File: src/rtl/sudoku_board_dp.sv
// sudoku_board_dp -- datapath responder for the sudoku game-control FSM.
//
// Owns the N x N board, the givens mask and the rotation seed of the solution
// pattern. All command flags except gen_rand are rising-edge detected, so a
// flag held high for several cycles acts only once.
//
// Ports
//   clka           in  1    system clock, rising edge
//   restart        in  1    asynchronous active-high reset
//   gen_rand_flag  in  1    level: advance the LFSR every cycle while high
//   set_board_flag in  1    rise: latch rotation seed from the LFSR
//   set_diff_flag  in  1    rise: latch difficulty and start a new FILL
//   cell_flag      in  1    rise: latch cell index from user_in[IDXW-1:0]
//   val_flag       in  1    rise: write user_in[3:0] to the latched cell
//   check_flag     in  1    rise: pulse check_done
//   user_in        in  8    user switches
//   solved         out 1    every cell holds its solution value
//   busy           out 1    high while the board is being filled
//   cell_err       out 1    latched cell is a given, out of range, or last write rejected
//   cur_val        out 4    board value at the latched cell (0 = empty)
//   check_done     out 1    one-cycle pulse answering a check request
module sudoku_board_dp #(
  parameter int          N         = 4,
  parameter int          BOX       = 2,
  parameter int          IDXW      = 4,
  parameter logic [15:0] LFSR_SEED = 16'hACE1
) (
  input  logic       clka,
  input  logic       restart,
  input  logic       gen_rand_flag,
  input  logic       set_board_flag,
  input  logic       set_diff_flag,
  input  logic       cell_flag,
  input  logic       val_flag,
  input  logic       check_flag,
  input  logic [7:0] user_in,
  output logic       solved,
  output logic       busy,
  output logic       cell_err,
  output logic [3:0] cur_val,
  output logic       check_done
);

  localparam int NC = N * N;
  localparam int FW = $clog2(NC);
  localparam int CW = $clog2(NC + 1);

  // positions of the edge-detected flags inside w_flags
  localparam int F_BOARD = 0;
  localparam int F_DIFF  = 1;
  localparam int F_CELL  = 2;
  localparam int F_VAL   = 3;
  localparam int F_CHECK = 4;

  typedef enum logic [1:0] {
    S_IDLE  = 2'd0,
    S_FILL  = 2'd1,
    S_READY = 2'd2
  } state_t;

  state_t          r_state;
  state_t          w_state_nxt;
  logic [15:0]     r_lfsr;
  logic [3:0]      r_seed;
  logic [1:0]      r_diff;
  logic [FW-1:0]   r_fill_idx;
  logic [CW-1:0]   r_match_cnt;
  logic [3:0]      r_board [NC];
  logic [NC-1:0]   r_mask;
  logic [IDXW-1:0] r_cell_idx;
  logic            r_cell_pend;
  logic            r_cell_err;
  logic [3:0]      r_cur_val;
  logic            r_solved;
  logic            r_busy;
  logic            r_chk_d1;
  logic            r_check_done;
  logic [4:0]      r_flag_q;

  logic [4:0]      w_flags;
  logic [4:0]      w_rise;
  logic            w_lfsr_fb;
  logic [2:0]      w_thr;
  logic            w_given;
  logic [3:0]      w_fill_sol;
  logic            w_idx_oob;
  logic [FW-1:0]   w_idx;
  logic [3:0]      w_v;
  logic            w_v_ok;
  logic [3:0]      w_old;
  logic [3:0]      w_sol;
  logic            w_cell_bad;
  logic            w_wr_ok;
  logic [CW-1:0]   w_cnt_dec;
  logic [CW-1:0]   w_cnt_inc;
  logic            w_unused;

  // Rotated Latin pattern: row r is shifted by r*BOX + r/BOX, which keeps
  // rows, columns and boxes free of repeats for any seed.
  function automatic logic [3:0] sol_f(input logic [FW-1:0] idx, input logic [3:0] seed);
    int r;
    int c;
    r = int'(idx) / N;
    c = int'(idx) % N;
    return 4'(((r * BOX + r / BOX + c + int'(seed)) % N) + 1);
  endfunction

  assign w_flags    = {check_flag, val_flag, cell_flag, set_diff_flag, set_board_flag};
  assign w_rise     = w_flags & ~r_flag_q;
  assign w_lfsr_fb  = r_lfsr[15] ^ r_lfsr[13] ^ r_lfsr[12] ^ r_lfsr[10];
  assign w_given    = (r_lfsr[2:0] < w_thr);
  assign w_fill_sol = sol_f(r_fill_idx, r_seed);
  // out-of-range indices are redirected to cell 0 so no array read goes past the end
  assign w_idx_oob  = (int'(r_cell_idx) >= NC);
  assign w_idx      = w_idx_oob ? '0 : FW'(r_cell_idx);
  assign w_v        = user_in[3:0];
  assign w_v_ok     = (w_v != 4'd0) && (int'(w_v) <= N);
  assign w_old      = r_board[w_idx];
  assign w_sol      = sol_f(w_idx, r_seed);
  assign w_cell_bad = w_idx_oob | r_mask[w_idx];
  assign w_wr_ok    = ~w_cell_bad & w_v_ok;
  assign w_cnt_dec  = CW'(w_old == w_sol);
  assign w_cnt_inc  = CW'(w_v == w_sol);
  assign w_unused   = ^user_in;

  // Difficulty to givens threshold: a cell is given when lfsr[2:0] < threshold.
  always_comb begin
    w_thr = 3'd6;
    case (r_diff)
      2'd0:    w_thr = 3'd6;
      2'd1:    w_thr = 3'd4;
      2'd2:    w_thr = 3'd2;
      2'd3:    w_thr = 3'd1;
      default: w_thr = 3'd6;
    endcase
  end

  // Game FSM next-state logic.
  always_comb begin
    w_state_nxt = r_state;
    case (r_state)
      S_IDLE: begin
        if (w_rise[F_DIFF]) w_state_nxt = S_FILL;
        else                w_state_nxt = S_IDLE;
      end
      S_FILL: begin
        if (r_fill_idx == FW'(NC - 1)) w_state_nxt = S_READY;
        else                           w_state_nxt = S_FILL;
      end
      S_READY: begin
        if (w_rise[F_DIFF]) w_state_nxt = S_FILL;
        else                w_state_nxt = S_READY;
      end
      default: w_state_nxt = S_IDLE;
    endcase
  end

  // State register, LFSR, board storage, counters and registered outputs.
  always_ff @(posedge clka or posedge restart) begin
    if (restart) begin
      r_state      <= S_IDLE;
      r_lfsr       <= LFSR_SEED;
      r_seed       <= 4'd0;
      r_diff       <= 2'd0;
      r_fill_idx   <= '0;
      r_match_cnt  <= '0;
      r_mask       <= '0;
      r_cell_idx   <= '0;
      r_cell_pend  <= 1'b0;
      r_cell_err   <= 1'b0;
      r_cur_val    <= 4'd0;
      r_solved     <= 1'b0;
      r_busy       <= 1'b0;
      r_chk_d1     <= 1'b0;
      r_check_done <= 1'b0;
      r_flag_q     <= 5'd0;
      for (int i = 0; i < NC; i++) r_board[i] <= 4'd0;
    end else begin
      r_flag_q    <= w_flags;
      r_state     <= w_state_nxt;
      r_busy      <= (w_state_nxt == S_FILL);
      r_cell_pend <= 1'b0;

      if (gen_rand_flag || (r_state == S_FILL)) r_lfsr <= {r_lfsr[14:0], w_lfsr_fb};

      if (w_rise[F_BOARD]) r_seed <= 4'(int'(r_lfsr[3:0]) % N);

      // error flag settles one cycle after the index is latched
      if (r_cell_pend) r_cell_err <= w_cell_bad;

      if (w_rise[F_DIFF] && (r_state != S_FILL)) begin
        r_diff      <= user_in[1:0];
        r_fill_idx  <= '0;
        r_match_cnt <= '0;
      end else if (r_state == S_FILL) begin
        r_mask[r_fill_idx]  <= w_given;
        r_board[r_fill_idx] <= w_given ? w_fill_sol : 4'd0;
        r_match_cnt         <= r_match_cnt + CW'(w_given);
        r_fill_idx          <= r_fill_idx + FW'(1);
      end else if (r_state == S_READY) begin
        if (w_rise[F_CELL]) begin
          r_cell_idx  <= user_in[IDXW-1:0];
          r_cell_pend <= 1'b1;
        end
        if (w_rise[F_VAL]) begin
          if (w_wr_ok) begin
            r_board[w_idx] <= w_v;
            r_match_cnt    <= r_match_cnt - w_cnt_dec + w_cnt_inc;
          end else begin
            r_cell_err <= 1'b1;
          end
        end
      end else begin
        r_fill_idx <= r_fill_idx;
      end

      r_cur_val <= w_idx_oob ? 4'd0 : r_board[w_idx];
      r_solved  <= (r_match_cnt == CW'(NC));
      // two-stage delay lines check_done up with solved after a same-cycle write
      r_chk_d1     <= w_rise[F_CHECK];
      r_check_done <= r_chk_d1;
    end
  end

  assign solved     = r_solved;
  assign busy       = r_busy;
  assign cell_err   = r_cell_err;
  assign cur_val    = r_cur_val;
  assign check_done = r_check_done;

endmodule

File: config.mk
export PLATFORM = ihp-sg13g2
export DESIGN_NAME = sudoku_board_dp
export DESIGN_NICKNAME = d
export VERILOG_FILES = /design/src/rtl/sudoku_board_dp.sv
export SDC_FILE = /design/constraint.sdc
export NUM_CORES = 1
export LEC_CHECK = 0
export ABC_AREA = 1
export BUFFER_PORTS_ARGS = -buffer_cell sg13g2_buf_2
export CAP_MARGIN = 40
export CORE_MARGIN = 25
export CORE_UTILIZATION = 55
export DETAILED_ROUTE_END_ITERATION = 8
export HOLD_SLACK_MARGIN = 0.06
export PLACE_DENSITY = 0.74
export RECOVER_POWER = 50
export SLEW_MARGIN = 20
export SYNTH_ARGS = -nofsm -noshare
export SYNTH_HDL_FRONTEND = slang
export SYNTH_SLANG_ARGS = --single-unit
File: constraint.sdc
create_clock -name clka -period 3.14 [get_ports clka]
set_clock_uncertainty 0.1 [all_clocks]
set_input_delay 0 -clock clka [delete_from_list [all_inputs] [get_ports clka]]
set_output_delay 0 -clock clka [all_outputs]
set_load 0.01 [all_outputs]
==> results.sh, run 1 <==
export IMPL_outcome="finished with violations"
export IMPL_failed_checks="fanout limit"
export IMPL_numPortBuffers=19
export IMPL_root_buffer="sg13g2_buf_8"
export IMPL_synth_yosys_seq_area_share=0.499
export IMPL_power_density_cell_area_mw_per_mm2=484
export IMPL_initial_antenna_violation_count=0
export IMPL_slowest_stage="sg13g2_dfrbpq_1"
export IMPL_chipWidth_um=202
export IMPL_seq_area_mm2=0.00632
export IMPL_firstDrtPassIters=4
export IMPL_power_share_combinational=0.242
export IMPL_route_metal4_wl_mm=1.67
export IMPL_setup_tns_ns=0
export IMPL_route_detailed_drc=0
export IMPL_power_share_switching=0.281
export IMPL_synth_cell_area_mm2=0.0127
export IMPL_cp_num_buf_inv=2
export IMPL_clock_tree_buf_depth=3
export IMPL_maxSlewHeadroom=0.847
export IMPL_synthesis_instances=860
export IMPL_ioPinCount=24
export IMPL_netlist_cell_type_count=32
export IMPL_floorplan_die_area_mm2=0.0407
export IMPL_initial_core_util=0.568
export IMPL_synth_top_flop_cell="sg13g2_dfrbpq_1"
export IMPL_grt_pass1_vias=6200
export IMPL_report_final_hold_viol_count=0
export IMPL_well_tap_count=0
export IMPL_crit_chain="buf_1 > nor2_2 > buf_1 > nand2_1 > nand2_1 > nor2_1 > nor2_2 > nor2_1 > nand2_1 > nand2_1 > nand3_1 > nor2b_2 > nand3_1 > a21oi_2 > nand2_2 > nand2_2 > nand3_1 > nand2_1 > nand2_2 > nand2_2 > nand2_2 > nand2_2 > nand2_2 > nor2b_2"
export IMPL_hold_path_class="reg -> reg"
export IMPL_worst_slew_pin_transition_ns=0.384
export IMPL_post_route_worst_setup_slack_ns=0.364
export IMPL_grt_ovfl_total=0
export IMPL_antenna_diodes=0
export IMPL_post_cts_resized=0
export IMPL_timing_critical_path_from_type="register"
export IMPL_criticalPathCategory="reg -> reg"
export IMPL_hpwlAfterDp_mm=19.0
export IMPL_worst_path_dominant_cell_family="simple AND/OR/NAND/NOR gates"
export IMPL_drv_cap=0
export IMPL_crit_arrival_ns=2.92
export IMPL_grt_usage=0.0834
export IMPL_irDropWorstVdd_mv=15.0
export IMPL_yosysWarningCount=1
export IMPL_sequentialPowerShare=0.458
export IMPL_grt_first_pass_wirelength_mm=40.5
export IMPL_finalSetupViolations=0
export IMPL_static_leakage_nw=588
export IMPL_grt_max_degree=17
export IMPL_drv_fanout=1
export IMPL_clock_power_share=0.300
export IMPL_wl_mm=25.5
export IMPL_mappedNetlistNets=876
export IMPL_metal3_wirelength_mm=11.1
export IMPL_clock_sink_count=129
export IMPL_finalMaxSlewViolations=0
export IMPL_final_min_period_over_clock_period=0.884
export IMPL_p_sw_w=0.00197
export IMPL_timing_fmax_mhz=360
export IMPL_multiInputGateArea_mm2=0.00528
export IMPL_slowest_delay_ns=0.42
export IMPL_rsz_0062_raised_after_global_routing="no"
export IMPL_vias_per_cell=6.56
export IMPL_critical_path_max_fanout=8
export IMPL_coreArea_mm2=0.0223
export IMPL_numCtsBuffers=49
export IMPL_intPower_w=0.00504
export IMPL_final_net_count=977
export IMPL_drt_first_iter_violations=444
export IMPL_crit_path_end_kind="register"
export IMPL_avgSynthCellArea_um2=14.7
export IMPL_drtAntennaViolNets=0
export IMPL_vias=6293
export IMPL_ctsHtreeMaxLevel=5
export IMPL_metal2_length_mm=12.8
export IMPL_floorplan_rows=39
export IMPL_critical_path_required_ns=3.29
export IMPL_n_fill_cell=1087
export IMPL_synthToLayoutAreaGrowth_pct=14.7
export IMPL_finalWorstPathRequiredPeriod_ns=2.78
export IMPL_path_clk_slew_ns=0.02
export IMPL_avgRoutedWirePerCell_um=26.6
export IMPL_fp_dieH_um=202
export IMPL_globalplace_congestion=0.478
export IMPL_cts_tree="done"
export IMPL_pre_cts_ws_ns=0.418
export IMPL_critical_path_top_cell_by_count="sg13g2_nand2_2"
export IMPL_clock_latency_ns=0.37
export IMPL_synth_seq_cells=129
export IMPL_drive_above_1_share=0.111
## cell families (layout without fill, tap and decap cells)
kind of cell,Yosys count,count (layout),synth area share
compound gates,204,204,0.158
buf+inv,133,233,0.0836
xor+xnor,13,13,0.0149
flops,129,129,0.499
mux,4,4,0.00573
simple gates,377,377,0.238
## sequential cells by signal, summed over array words and instances, names as in the netlist, 2 cells and up
name	flops
r_cell_idx	4
r_match_cnt	5
r_diff	2
cur_val	4
r_fill_idx	4
r_state	2
r_mask	16
r_board	64
r_flag_q	5
r_seed	2
r_lfsr	16
## power groups by stage
| stage | combinational [W] | sequential [W] | clock, W |
|---|---|---|---|
| 3_5_place_dp | 0.00165 | 0.00322 | 0 |
| 4_1_cts | 0.00168 | 0.00321 | 0.00212 |
| 5_1_grt | 0.00189 | 0.00325 | 0.00220 |
| 3_3_place_gp | 0.00158 | 0.00320 | 0 |
| 2_1_floorplan | 0.00127 | 0.00315 | 0 |
| 6_report | 0.00170 | 0.00321 | 0.00211 |
## area by class of cell
class,instances,area share
clock buffer,49,0.104
sequential,129,0.435
multi-input combinational,598,0.364
timing repair buffer,90,0.0576
inverter,93,0.0390
clock inverter,1,0.000375
## cells in the mapped netlist (3+ instances only)
master | count | share of area
sg13g2_buf_8 | 6 | 0.011
sg13g2_a22oi_1 | 59 | 0.051
sg13g2_nand4_1 | 5 | 0.0043
sg13g2_a21oi_2 | 9 | 0.010
sg13g2_buf_2 | 3 | 0.0022
sg13g2_buf_4 | 3 | 0.0034
sg13g2_nand3_1 | 31 | 0.022
sg13g2_buf_1 | 26 | 0.015
sg13g2_o21ai_1 | 73 | 0.052
sg13g2_nor2_2 | 7 | 0.0060
sg13g2_inv_1 | 85 | 0.037
sg13g2_mux2_1 | 4 | 0.0057
sg13g2_nand2_1 | 152 | 0.087
sg13g2_nand2_2 | 21 | 0.018
sg13g2_nor2_1 | 118 | 0.068
sg13g2_xnor2_1 | 11 | 0.013
sg13g2_nand2b_1 | 7 | 0.0050
sg13g2_inv_2 | 4 | 0.0023
sg13g2_dfrbpq_1 | 129 | 0.50
sg13g2_a21oi_1 | 63 | 0.045
sg13g2_and2_1 | 6 | 0.0043
sg13g2_nor2b_1 | 14 | 0.010
sg13g2_nor3_1 | 9 | 0.0065
## path summary, 6_finish.rpt
path / startpoint / end / slack (ns) / cells past startpoint
worst max-delay path: r_cell_idx[0]$_DFFE_PP0P_ / r_match_cnt[4]$_DFFE_PP0P_ / 0.36 / 24
worst min-delay path: r_chk_d1$_DFF_PP0_ / check_done$_DFF_PP0_ / 0.09 / 0
worst max register to register: r_cell_idx[0]$_DFFE_PP0P_ / r_match_cnt[4]$_DFFE_PP0P_ / 0.36 / 24
worst min register to register: r_chk_d1$_DFF_PP0_ / check_done$_DFF_PP0_ / 0.09 / 0
max in group asynchronous: restart / check_done$_DFF_PP0_ / 1.74 / 7
min in group asynchronous: restart / r_board[17]$_DFFE_PP0P_ / 0.28 / 3
## cell usage in the layout, fill, tap and decap left out
master / n
sg13g2_and2_1: 6
sg13g2_nand2_2: 21
sg13g2_dlygate4sd3_1: 18
sg13g2_nor4_1: 2
sg13g2_inv_2: 4
sg13g2_buf_8: 33
sg13g2_inv_1: 86
sg13g2_nor3_1: 9
sg13g2_inv_4: 2
sg13g2_nand2b_1: 7
sg13g2_xor2_1: 2
sg13g2_xnor2_1: 11
sg13g2_inv_8: 1
sg13g2_buf_2: 11
sg13g2_nand3_1: 31
sg13g2_nand2_1: 152
sg13g2_nor2b_2: 2
sg13g2_nor2b_1: 14
sg13g2_a22oi_1: 59
sg13g2_a21oi_2: 9
sg13g2_mux2_1: 4
sg13g2_o21ai_1: 73
sg13g2_buf_1: 61
sg13g2_dfrbpq_1: 129
sg13g2_a21oi_1: 63
sg13g2_nor2_1: 118
sg13g2_nand4_1: 5
sg13g2_inv_16: 1
sg13g2_nor2_2: 7
sg13g2_and3_1: 2
sg13g2_nand3b_1: 1
sg13g2_buf_16: 16
## metrics by stage
stage,cells,total power [W],utilization,hold slack [ns],cell area [um^2]
6_report,960,0.00702,0.651,0.0949,14500
2_1_floorplan,860,0.00442,-,-0.0678,12700
4_1_cts,960,0.00701,0.652,0.0967,14500
3_3_place_gp,892,0.00478,0.571,-0.00221,12700
5_1_grt,960,0.00735,0.651,0.101,14500
3_5_place_dp,892,0.00487,0.571,-0.00268,12700
## layer usage
layer	vias to the layer above	part of all wire	track usage
Metal1	3130	-	-
Metal2	2893	0.50	0.208
Metal3	268	0.43	0.131
Metal4	2	0.065	0.00349
Metal5	-	0.00016	0
## repair_timing
action,in CTS,in global routing
setup buffers,0,0
endpoints found under the hold margin,68,0
hold buffers,18,0
No activity file was read; power rests on OpenSTA's default activity.
==> run 2: changes to the inputs <==
- BUFFER_PORTS_ARGS: -buffer_cell sg13g2_buf_2 -> -buffer_cell sg13g2_buf_4
==> results.sh, run 2 (same netlist as run 1, synthesis figures left out) <==
export IMPL_timing_critical_path_from_type="register"
export IMPL_firstDrtPassIters=5
export IMPL_failed_checks="fanout limit"
export IMPL_pre_cts_ws_ns=0.411
export IMPL_report_final_hold_viol_count=0
export IMPL_finalWorstPathRequiredPeriod_ns=2.79
export IMPL_floorplan_die_area_mm2=0.0407
export IMPL_reg2regPathDepth=14
export IMPL_coreArea_mm2=0.0223
export IMPL_numPortBuffers=19
export IMPL_critical_path_required_ns=3.27
export IMPL_wl_mm=25.6
export IMPL_power_density_cell_area_mw_per_mm2=483
export IMPL_initial_core_util=0.568
export IMPL_clock_sink_count=129
export IMPL_path_clk_slew_ns=0.02
export IMPL_min_from="r_chk_d1$_DFF_PP0_"
export IMPL_final_area_mm2=0.0146
export IMPL_ctsHtreeMaxLevel=5
export IMPL_route_detailed_drc=0
export IMPL_grt_max_degree=17
export IMPL_post_route_worst_setup_slack_ns=0.352
export IMPL_drive_above_1_share=0.106
export IMPL_well_tap_count=0
export IMPL_static_leakage_nw=583
export IMPL_criticalPathCategory="reg -> reg"
export IMPL_final_net_count=976
export IMPL_rsz_0062_raised_after_global_routing="no"
export IMPL_final_min_period_over_clock_period=0.888
export IMPL_clock_tree_buf_depth=3
export IMPL_crit_path_end_kind="register"
export IMPL_irDropWorstVdd_mv=8.60
export IMPL_most_common_layout_cells="152 x sg13g2_nand2_1, 129 x sg13g2_dfrbpq_1, 118 x sg13g2_nor2_1, 86 x sg13g2_inv_1, 73 x sg13g2_o21ai_1"
export IMPL_ioPinCount=24
export IMPL_reg2reg_from="r_cell_idx[0]$_DFFE_PP0P_"
export IMPL_fp_dieH_um=202
export IMPL_power_share_combinational=0.242
export IMPL_power_share_switching=0.280
export IMPL_globalplace_congestion=0.488
export IMPL_maxSlewHeadroom=0.850
export IMPL_critical_path_max_fanout=8
export IMPL_crit_arrival_ns=2.92
export IMPL_intPower_w=0.00506
export IMPL_vias_per_cell=6.59
export IMPL_sequentialPowerShare=0.457
export IMPL_drt_first_iter_violations=419
export IMPL_drv_cap=0
export IMPL_number_of_setup_buffers_added_after_cts=0
export IMPL_n_fill_cell=1102
export IMPL_floorplan_rows=39
export IMPL_chipWidth_um=202
export IMPL_clock_power_share=0.301
export IMPL_synthToLayoutAreaGrowth_pct=15.1
export IMPL_setup_tns_ns=0
export IMPL_finalSetupViolations=0
export IMPL_worst_slew_pin_transition_ns=0.377
export IMPL_grt_ovfl_total=0
export IMPL_startpoint="r_cell_idx[0]$_DFFE_PP0P_"
export IMPL_layout_core_utilization=0.654
export IMPL_grt_first_pass_wirelength_mm=40.4
export IMPL_timing_fmax_mhz=359
export IMPL_dpl_instance_area_mm2=0.0128
export IMPL_outcome="finished with violations"
export IMPL_clock_latency_ns=0.37
export IMPL_drtAntennaViolNets=0
export IMPL_hpwlAfterDp_mm=18.8
export IMPL_initial_antenna_violation_count=0
export IMPL_crit_chain="buf_1 > nor2_2 > a22oi_1 > a21oi_1 > nor4_1 > nand4_1 > nand2b_1 > nand2_1 > nand2_1 > inv_2 > a21oi_1 > inv_1 > o21ai_1 > o21ai_1"
export IMPL_grt_pass1_vias=6169
export IMPL_avgRoutedWirePerCell_um=26.7
export IMPL_hold_depth=0
export IMPL_slowest_delay_ns=0.41
export IMPL_hold_path_class="reg -> reg"
export IMPL_final_hold_worst_slack_ns=0.106
export IMPL_max_flop_register="r_board"
export IMPL_antenna_diodes=0
export IMPL_finalMaxSlewViolations=0
export IMPL_grt_usage=0.0839
export IMPL_numCtsBuffers=49
export IMPL_vias=6324
export IMPL_final_common_cell="sg13g2_nand2_1"
export IMPL_cts_tree="done"
export IMPL_slowest_stage="sg13g2_dfrbpq_1"
export IMPL_root_buffer="sg13g2_buf_8"
export IMPL_drv_fanout=1
export IMPL_layout_top_registers="r_board x64, r_lfsr x16, r_mask x16"
export IMPL_p_sw_w=0.00197
export IMPL_number_of_flip_flops_in_the_largest_register=64
-- run 2: cell count changes in the layout (fill, tap and decap cells not counted), sizes merged --
| cell | previous run | this run |
|---|---|---|
| dlygate4sd2 | 0 | 9 |
| buf | 121 | 113 |
| dlygate4sd3 | 18 | 16 |
-- run 2: area by class of cell --
cell class / count / area, um^2 / area share
Inverter: 93 / 566 / 0.0389
Sequential cell: 129 / 6320 / 0.434
Clock buffer: 49 / 1500 / 0.103
Clock inverter: 1 / 5.44 / 0.000374
Multi-Input combinational cell: 598 / 5280 / 0.362
Timing Repair Buffer: 89 / 894 / 0.0614
-- run 2: timing repair --
action | in CTS | in global routing
hold endpoints to repair | 62 | 0
hold buffers | 16 | 0
gates resized for setup | 0 | 0
-- run 2: routing by layer --
metal	vias up	wire [um]	global-route usage
Metal1	3127	-	-
Metal2	2920	12700	0.207
Metal3	269	11200	0.133
Metal4	8	1630	0.00392
Metal5	-	56	0
-- run 2: power groups by stage --
stage / Clock, W / Sequential (W) / Combinational [W]
after floorplan: 0 / 0.00315 / 0.00127
after global placement: 0 / 0.00321 / 0.00160
after detailed placement: 0 / 0.00322 / 0.00166
after CTS: 0.00212 / 0.00321 / 0.00168
after global routing: 0.00221 / 0.00325 / 0.00189
final: 0.00212 / 0.00321 / 0.00170
-- run 2: worst max-delay path, delay by kind of cell, from the launching register on --
family          cells  cell delay, ns
compound gates      5            0.51
simple gates        6            1.12
flops               1            0.41
buf+inv             3            0.52
-- run 2: worst paths after layout --
check,to,slack [ns]
hold / removal,check_done$_DFF_PP0_,0.11
max in group asynchronous,r_board[49]$_DFFE_PP0P_,1.72
hold reg to reg,check_done$_DFF_PP0_,0.11
setup reg to reg,r_board[1]$_DFFE_PP0P_,0.35
setup / recovery,r_board[1]$_DFFE_PP0P_,0.35
min in group asynchronous,r_seed[0]$_DFFE_PP0P_,0.45
-- run 2: stage by stage --
step | std cells | total power, W
floorplan | 860 | 0.00442
finish | 959 | 0.00703
CTS | 959 | 0.00702
detailed placement | 893 | 0.00488
global placement | 893 | 0.00481
global route | 959 | 0.00735
